<file path="config.mk">
export PLATFORM = asap7
export DESIGN_NAME = my8_core_flat
export DESIGN_NICKNAME = d
export VERILOG_FILES = /design/src/rtl/my8_pkg.sv /design/src/rtl/my8_if.sv /design/src/rtl/my8_in_sync.sv /design/src/rtl/my8_core.sv /design/src/flat_wrapper.sv
export SDC_FILE = /design/constraint.sdc
export NUM_CORES = 1
export LEC_CHECK = 0
export BUFFER_PORTS_ARGS = -buffer_cell BUFx2_ASAP7_75t_R
export CAP_MARGIN = 20
export CORE_MARGIN = 1.5
export CORE_UTILIZATION = 35
export CORNER = TC
export DETAILED_ROUTE_END_ITERATION = 7
export GPL_TIMING_DRIVEN = 1
export SLEW_MARGIN = 15
export SYNTH_ARGS = -nofsm -noshare
export SYNTH_HDL_FRONTEND = slang
export SYNTH_HIERARCHICAL = 1
export SYNTH_MINIMUM_KEEP_SIZE = 0
export SYNTH_SLANG_ARGS = --single-unit
</file>
<file path="constraint.sdc">
# times in ps, capacitances in fF
create_clock -name clk -period 1010 [get_ports clk]
set_clock_uncertainty 15 [all_clocks]
set_input_delay 252.5 -clock clk [delete_from_list [all_inputs] [get_ports clk]]
set_output_delay 252.5 -clock clk [all_outputs]
set_load 10 [all_outputs]
</file>
<file path="src/rtl/my8_pkg.sv">
// Shared opcode map, instruction field positions and decoded-word type for the MY8 core.
// Decode is purely combinational: one ROM word in, one decoded struct out.
package my8_pkg;

  localparam logic [5:0] OP_ADD  = 6'd0;
  localparam logic [5:0] OP_AND  = 6'd2;
  localparam logic [5:0] OP_SL   = 6'd6;
  localparam logic [5:0] OP_SR   = 6'd7;
  localparam logic [5:0] OP_MOV  = 6'd8;
  localparam logic [5:0] OP_IN   = 6'd10;
  localparam logic [5:0] OP_OUT  = 6'd11;
  localparam logic [5:0] OP_JNC  = 6'd12;
  localparam logic [5:0] OP_JMP  = 6'd13;
  localparam logic [5:0] OP_INCC = 6'd14;
  localparam logic [5:0] OP_SETC = 6'd15;

  localparam int OPC_MSB = 15;
  localparam int OPC_LSB = 10;
  localparam int SEL_BIT = 8;
  localparam int IMM_MSB = 7;
  localparam int IMM_LSB = 0;

  typedef struct packed {
    logic [5:0] opc;
    logic       sel;
    logic [7:0] imm;
  } instr_t;

  function automatic instr_t decode(input logic [15:0] w);
    instr_t d;
    d.opc = w[OPC_MSB:OPC_LSB];
    d.sel = w[SEL_BIT];
    d.imm = w[IMM_MSB:IMM_LSB];
    return d;
  endfunction

endpackage

</file>
<file path="src/rtl/my8_if.sv">
// Program ROM bus: the core drives the address, the ROM returns the word in the same cycle.
// No flow control; the ROM is combinational and always ready.
interface my8_if;
  logic [7:0]  rom_addr;
  logic [15:0] rom_data;

  modport master (output rom_addr, input rom_data);
  modport slave  (input rom_addr, output rom_data);
endinterface

</file>
<file path="src/rtl/my8_in_sync.sv">
// Multi-flop synchronizer for the asynchronous game input port.
// Latency SYNC_STAGES clk edges; free-running, never stalls.
module my8_in_sync #(
  parameter int SYNC_STAGES = 2,
  parameter int WIDTH       = 8
) (
  input  logic             clk,
  input  logic             rst_n,
  input  logic [WIDTH-1:0] din,
  output logic [WIDTH-1:0] dout
);

  logic [SYNC_STAGES-1:0][WIDTH-1:0] stg;

  always_ff @(posedge clk or negedge rst_n) begin
    if (!rst_n) begin
      stg <= '0;
    end else begin
      stg <= {stg[SYNC_STAGES-2:0], din};
    end
  end

  assign dout = stg[SYNC_STAGES-1];

endmodule

</file>
<file path="src/rtl/my8_core.sv">
// Single-cycle MY8 fetch/execute core: one instruction per edge with step_en high.
// step_en low or halted freezes all architectural state; the input synchronizer keeps running.
module my8_core
  import my8_pkg::*;
#(
  parameter logic [7:0] RESET_PC    = 8'h00,
  parameter int         SYNC_STAGES = 2
) (
  input  logic       clk,
  input  logic       rst_n,
  input  logic       step_en,
  my8_if.master      rom,
  input  logic [7:0] in_port,
  output logic [7:0] out_port,
  output logic       halted,
  output logic       carry
);

  logic [7:0] pc_q, a_q, b_q, c_q, out_q;
  logic       carry_q, halt_q;

  logic [7:0] pc_d, a_d, b_d, c_d, out_d;
  logic       carry_d, halt_d;

  logic [7:0] in_sync;
  logic [7:0] src, res;
  logic [8:0] sum9;
  logic       wr_reg;
  instr_t     ins;
  logic       sel_hi_unused;

  my8_in_sync #(
    .SYNC_STAGES (SYNC_STAGES),
    .WIDTH       (8)
  ) u_in_sync (
    .clk   (clk),
    .rst_n (rst_n),
    .din   (in_port),
    .dout  (in_sync)
  );

  // Only the low select bit names a register; the upper one is reserved.
  assign sel_hi_unused = rom.rom_data[9];

  always_comb begin
    ins     = decode(rom.rom_data);
    src     = ins.sel ? b_q : a_q;
    res     = src;
    wr_reg  = 1'b0;
    sum9    = '0;
    pc_d    = pc_q + 8'd1;
    a_d     = a_q;
    b_d     = b_q;
    c_d     = c_q;
    out_d   = out_q;
    carry_d = 1'b0;
    halt_d  = halt_q;

    // Unlisted or unknown opcodes take the default arm and behave as NOP.
    case (ins.opc)
      OP_ADD: begin
        sum9    = {1'b0, src} + {1'b0, ins.imm};
        res     = sum9[7:0];
        carry_d = sum9[8];
        wr_reg  = 1'b1;
      end
      OP_AND: begin
        res    = src & ins.imm;
        wr_reg = 1'b1;
      end
      OP_SL:  a_d = {a_q[6:0], 1'b0};
      OP_SR:  a_d = {1'b0, a_q[7:1]};
      OP_MOV: begin
        res    = ins.imm;
        wr_reg = 1'b1;
      end
      OP_IN: begin
        res    = in_sync;
        wr_reg = 1'b1;
      end
      OP_OUT: out_d = src;
      OP_JNC: begin
        if (!carry_q) pc_d = ins.imm;
      end
      OP_JMP: begin
        pc_d = ins.imm;
        if (ins.imm == pc_q) halt_d = 1'b1;
      end
      OP_INCC: begin
        sum9    = {1'b0, c_q} + {1'b0, ins.imm};
        c_d     = sum9[7:0];
        carry_d = sum9[8];
      end
      OP_SETC: c_d = ins.imm;
      default: ;
    endcase

    if (wr_reg) begin
      if (ins.sel) b_d = res;
      else         a_d = res;
    end
  end

  always_ff @(posedge clk or negedge rst_n) begin
    if (!rst_n) begin
      pc_q    <= RESET_PC;
      a_q     <= 8'h00;
      b_q     <= 8'h00;
      c_q     <= 8'h00;
      out_q   <= 8'h00;
      carry_q <= 1'b0;
      halt_q  <= 1'b0;
    end else if (step_en && !halt_q) begin
      pc_q    <= pc_d;
      a_q     <= a_d;
      b_q     <= b_d;
      c_q     <= c_d;
      out_q   <= out_d;
      carry_q <= carry_d;
      halt_q  <= halt_d;
    end
  end

  assign rom.rom_addr = pc_q;
  assign out_port     = out_q;
  assign halted       = halt_q;
  assign carry        = carry_q;

endmodule

</file>
<file path="src/flat_wrapper.sv">
// flat-port wrapper written by rule: the top's interface ports become plain ports
module my8_core_flat import my8_pkg::*;
#(
  parameter logic [7:0] RESET_PC    = 8'h00,
  parameter int         SYNC_STAGES = 2
)
  (clk, rst_n, step_en, in_port, out_port, halted, carry, rom_rom_addr, rom_rom_data);
  my8_if rom_i ();
  input  logic clk;
  input  logic rst_n;
  input  logic step_en;
  input  logic [7:0] in_port;
  output logic [7:0] out_port;
  output logic halted;
  output logic carry;
  output wire logic [$bits(rom_i.rom_addr)-1:0] rom_rom_addr;
  input wire logic [$bits(rom_i.rom_data)-1:0] rom_rom_data;
  assign rom_rom_addr = rom_i.rom_addr;
  assign rom_i.rom_data = rom_rom_data;
  my8_core #(.RESET_PC(RESET_PC), .SYNC_STAGES(SYNC_STAGES)) u_core (.clk(clk), .rst_n(rst_n), .step_en(step_en), .rom(rom_i), .in_port(in_port), .out_port(out_port), .halted(halted), .carry(carry));
endmodule
</file>
==> flow_summary.ini, run 1 <==
[worst_setup_path]
r2r_setup_slack_ps = 563
worstPathRequired_ps = 1036
arrival_ps = 619
startpoint_type = input pin
worst-path-max-fanout = 7
cp-end-kind = flop
path_class = in2reg

[final_layout]
n_antenna_cell = 0
post-route-util = 0.404
drive_gt1_frac = 0.358
finalNetCount = 519
syn_to_final_growth_pct = 13.7

[routing]
drtAntennaViolNets = 0
vias = 3920
viasPerCell = 6.71
routed_wl_um = 1150
dr.first_iter.drc_count = 117
wl_per_cell_um = 1.96
dr.pass1.iters = 6
drc = 0

[run_status]
run_status = finished, final reports clean

[sta]
final_max_slew_viol_count = 0
hold_ws_ps = 33.0
fmax_mhz = 1690
finalSetupViolations = 0
min_period_ps = 592
rsz0062_at_grt = no
fin_tns_setup_ps = 0
worstMarginPinSlew_ps = 187
finalHoldViolations = 0
min_period_over_period = 0.587
relSlewSlack = 0.414

[global_route]
grt_use_total = 0.0583
grt_pass1_wl_um = 1840
grt-ovfl-total = 0
grt_max_degree = 59
grt_pass1_vias = 3671

[logic_synthesis]
synth_seq_cells = 58
async_flop_share = 1.00
synthFlopType = DFFASRHQNx1
synth.avg_cell_area_um2 = 0.136
syn-instance-count = 409
synth-seq-area-share = 0.396
synth_area_um2 = 55.6
synth_top_area_frac = 0.396
synth_most_common_cell = DFFASRHQNx1
yosys_warnings = 34
ys_top_cells_by_area = DFFASRHQNx1 (40%), AO21x1 (6.0%), OA21x2 (5.5%)
synth.top_cells.by_count = DFFASRHQNx1 (58), INVx1 (49), AO21x1 (38), BUFx2 (31), NAND2x1 (31)
yosysUniqueCellTypes = 36
synth.largest_area_cell = DFFASRHQNx1

[cts]
numCtsBuffers = 9
cts.sinks = 58
cts_buffer_depth = 2
clk_latency_ps = 62
postCtsSetupBuffers = 0
cts_root_buffer = BUFx4
post_cts_resized = 0
ctsHoldBuffers = 0
clk_pin_slew_ps = 21
htreeDepth = 3
cts_tree = built

[power_and_ir_drop]
p_per_area_nw_per_um2 = 3820
p_total_uw = 241
vdd_drop_max_v = 0.000705
p_leak_uw = 0.0436

[die]
core_um2 = 156
io_pins = 45
die_h_um = 15.6
dieArea_um2 = 243
dieWidth_um = 15.6
num_rows = 46
initial_core_util = 0.356

[placed_design]
numPortBuffers = 43
gp_congestion = 0.540
dp_hpwl_um = 847

[hold_path]
hp-class = reg2reg

[run]
drv_cap = 0
-- worst max-delay path, stage by stage --
cell and delay [ps]:
BUFx2 26, AND2x2 28, FAx1 17, INVx1 23, MAJx2 28, MAJx2 28, MAJx2 27, OAI21x1 11
OA21x2 22, FAx1 35, XNOR2x2 48, AND2x2 22, AOI21x1 11, OA222x2 37
-- report_power, final --
part | leakage [uW] | switching [uW] | internal (uW) | total, uW
Sequential | 0.0104 | 12.4 | 72.4 | 84.8
Clock | 0.00225 | 26.0 | 29.7 | 55.6
Combinational | 0.0309 | 56.0 | 45.0 | 101
-- routing by layer --
metal / vias to the layer above / GRT usage / wire, um
M6: 0 / 0 / 0
M4: 37 / 0.0183 / 80
M7: - / 0 / 0
M1: 1469 / - / -
M5: 0 / 0.0191 / 40
M2: 2202 / 0.129 / 459
M3: 212 / 0.118 / 566
-- stage by stage --
step	std cells	cell area (um2)	worst slack, ps
after floorplan	465	58.0	406
after global placement	568	61.4	357
after detailed placement	568	61.4	352
after CTS	584	63.2	419
after global routing	584	63.2	411
final	584	63.2	418
-- cell usage in the layout (no fill, tap or decap), drive strengths merged, types with 5 or more instances in the layout --
| master | instances |
|---|---|
| OA21 | 30 |
| MAJ | 13 |
| OA211 | 9 |
| AND3 | 10 |
| FA | 5 |
| XNOR2 | 11 |
| AOI21 | 5 |
| INV | 68 |
| DFFASRHQN | 58 |
| NOR2 | 13 |
| AO32 | 14 |
| OR3 | 9 |
| XOR2 | 9 |
| NAND2 | 32 |
| AND4 | 7 |
| TIEHI | 58 |
| AND2 | 13 |
| OA22 | 6 |
| OAI21 | 5 |
| BUF | 57 |
| AO21 | 39 |
-- worst paths after layout --
check | from | endpoint | depth (start not counted)
max in group asynchronous | rst_n | u_core/b_q[0] | 2
min reg2reg | u_core/u_in_sync/stg[6] | u_core/u_in_sync/dout[6] | 1
min in group asynchronous | rst_n | u_core/rom.rom_addr[3] | 2
max | rom_rom_data[0] | u_core/c_q[7] | 14
max reg2reg | u_core/c_q[0] | u_core/c_q[7] | 14
min | u_core/u_in_sync/stg[6] | u_core/u_in_sync/dout[6] | 1
-- layout make-up --
class	count	area, um2
Tap cell	92	2.68
Tie cell	58	2.54
Sequential cell	58	22.0
Multi-Input combinational cell	251	27.6
Clock inverter	3	0.233
Inverter	65	3.31
Clock buffer	13	1.57
Fill cell	786	93.1
Timing Repair Buffer	44	3.22
-- flip-flops by register name (all words and copies together), names as in the netlist, 8 cells and up --
signal / cells
u_core/out_port: 8
u_core/u_in_sync/dout: 8
u_core/u_in_sync/stg: 8
u_core/a_q: 8
u_core/rom.rom_addr: 8
u_core/b_q: 8
u_core/c_q: 8
-- logic make-up (layout without fill, tap and decap cells) --
group / count (synthesis) / in the layout / share of synthesized area
compound gates: 123 / 123 / 0.243
buf+inv: 98 / 125 / 0.105
simple gates: 90 / 90 / 0.147
flops: 58 / 58 / 0.396
xor+xnor: 20 / 20 / 0.0580
fa+ha+maj: 18 / 18 / 0.0491
other cells: 2 / 58 / 0.00157
Note: power is estimated with default switching activity, not from simulation.
==> run 2: changes to the inputs <==
==> constraint.sdc (replaced) <==
# times in ps, capacitances in fF
create_clock -name clk -period 570 [get_ports clk]
set_clock_uncertainty 15 [all_clocks]
set_input_delay 142.5 -clock clk [delete_from_list [all_inputs] [get_ports clk]]
set_output_delay 142.5 -clock clk [all_outputs]
set_load 10 [all_outputs]
==> flow_summary.ini, run 2 (synthesized netlist as in run 1, its figures left out) <==
[power_and_ir_drop]
vdd_drop_max_v = 0.00148
p_per_area_nw_per_um2 = 6600
p_total_uw = 417
p_leak_uw = 0.0435

[global_route]
grt_pass1_vias = 3568
grt_max_degree = 35
grt_pass1_wl_um = 1830
grt_use_total = 0.0585
grt-ovfl-total = 0

[die]
io_pins = 45
initial_core_util = 0.356
dieArea_um2 = 243
core_um2 = 156
dieWidth_um = 15.6
die_h_um = 15.6
num_rows = 46

[cts]
clk_latency_ps = 62
cts_root_buffer = BUFx4
cts.sinks = 58
numCtsBuffers = 9
cts_buffer_depth = 2
post_cts_resized = 0
htreeDepth = 3
postCtsSetupBuffers = 0
cts_tree = built
clk_pin_slew_ps = 19
ctsHoldBuffers = 0

[worst_setup_path]
worstPathRequired_ps = 597
cp-end-kind = flop
endpoint = u_core/c_q[7]
worstSetupStartpoint = rom_rom_data[0]
reg2reg_depth = 14
startpoint_type = input pin
r2r-start = u_core/c_q[0]
arrival_ps = 491
r2r-end = u_core/c_q[7]
path_class = in2reg
r2r_setup_slack_ps = 128
worst-path-max-fanout = 2

[sta]
fmax_mhz = 2160
fin_ws_ps = 106
rsz0062_at_grt = no
final_max_slew_viol_count = 0
relSlewSlack = 0.497
finalSetupViolations = 0
min_period_ps = 464
worstMarginPinSlew_ps = 161
hold_ws_ps = 36.2
finalHoldViolations = 0
min_period_over_period = 0.813
fin_tns_setup_ps = 0

[final_layout]
layout_common_cells = DFFASRHQNx1 (58), TIEHIx1 (58), INVx1 (49)
fin_cells = 587
drive_gt1_frac = 0.362
syn_to_final_growth_pct = 13.7
n_antenna_cell = 0
finalNetCount = 522

[run]
drv_cap = 0

[routing]
viasPerCell = 6.81
m2_length_um = 444
vias = 3997
drc = 0
dr.pass1.iters = 4
drtAntennaViolNets = 0
dr_wl_m3_um = 564
wl_m4_um = 96
routed.top_layer = M5
dr.first_iter.drc_count = 112
routed_wl_um = 1150
wl_per_cell_um = 1.95

[placed_design]
numPortBuffers = 43
gp_congestion = 0.533
dp_slack_ps = 43.2
dp_cells = 571
dp_hpwl_um = 861

[run_status]
run_status = finished, final reports clean

[hold_path]
hp-class = reg2reg
## run 2: final cells by class
class	count	area [um2]
clock buffer	12	1.27
tap	92	2.68
tie	58	2.54
fill	789	93.0
sequential	58	22.0
multi-input combinational	251	27.6
inverter	65	3.31
clock inverter	4	0.306
timing repair buffer	47	3.48
## run 2: report_power, final
part | internal [uW] | switching (uW) | total [uW]
Sequential | 128 | 21.8 | 150
Combinational | 80.2 | 99.5 | 180
Clock | 41.9 | 45.9 | 87.8
## run 2: critical path, stage by stage
cell and delay (ps):
BUFx2 18, AND2x2 22, FAx1 21, INVx1 22, MAJx2 32, MAJx2 32, MAJx2 30, OAI21x1 8
OA21x2 25, FAx1 27, XNOR2x2 38, AND2x2 22, AOI21x1 11, OA222x2 37
## run 2: worst min path at each step
stage,from,to,depth (start not counted)
global route,u_core/u_in_sync/stg[3],u_core/u_in_sync/dout[3],1
floorplan,u_core/u_in_sync/stg[0],u_core/u_in_sync/dout[0],1
CTS,u_core/u_in_sync/stg[2],u_core/u_in_sync/dout[2],1
global placement,u_core/u_in_sync/stg[0],u_core/u_in_sync/dout[0],1
finish,u_core/u_in_sync/stg[7],u_core/u_in_sync/dout[7],1
detailed placement,u_core/u_in_sync/stg[7],u_core/u_in_sync/dout[7],1
## run 2: layer usage
layer,track usage,vias to the layer above
M1,-,1474
M7,0,-
M3,0.115,236
M4,0.0164,40
M2,0.133,2247
M6,0,0
M5,0.0213,0
## run 2: through the flow
step / util / instance area [um2]
finish: 0.405 / 63.2
global route: 0.405 / 63.2
floorplan: - / 58.0
detailed placement: 0.394 / 61.6
CTS: 0.405 / 63.2
global placement: 0.394 / 61.6
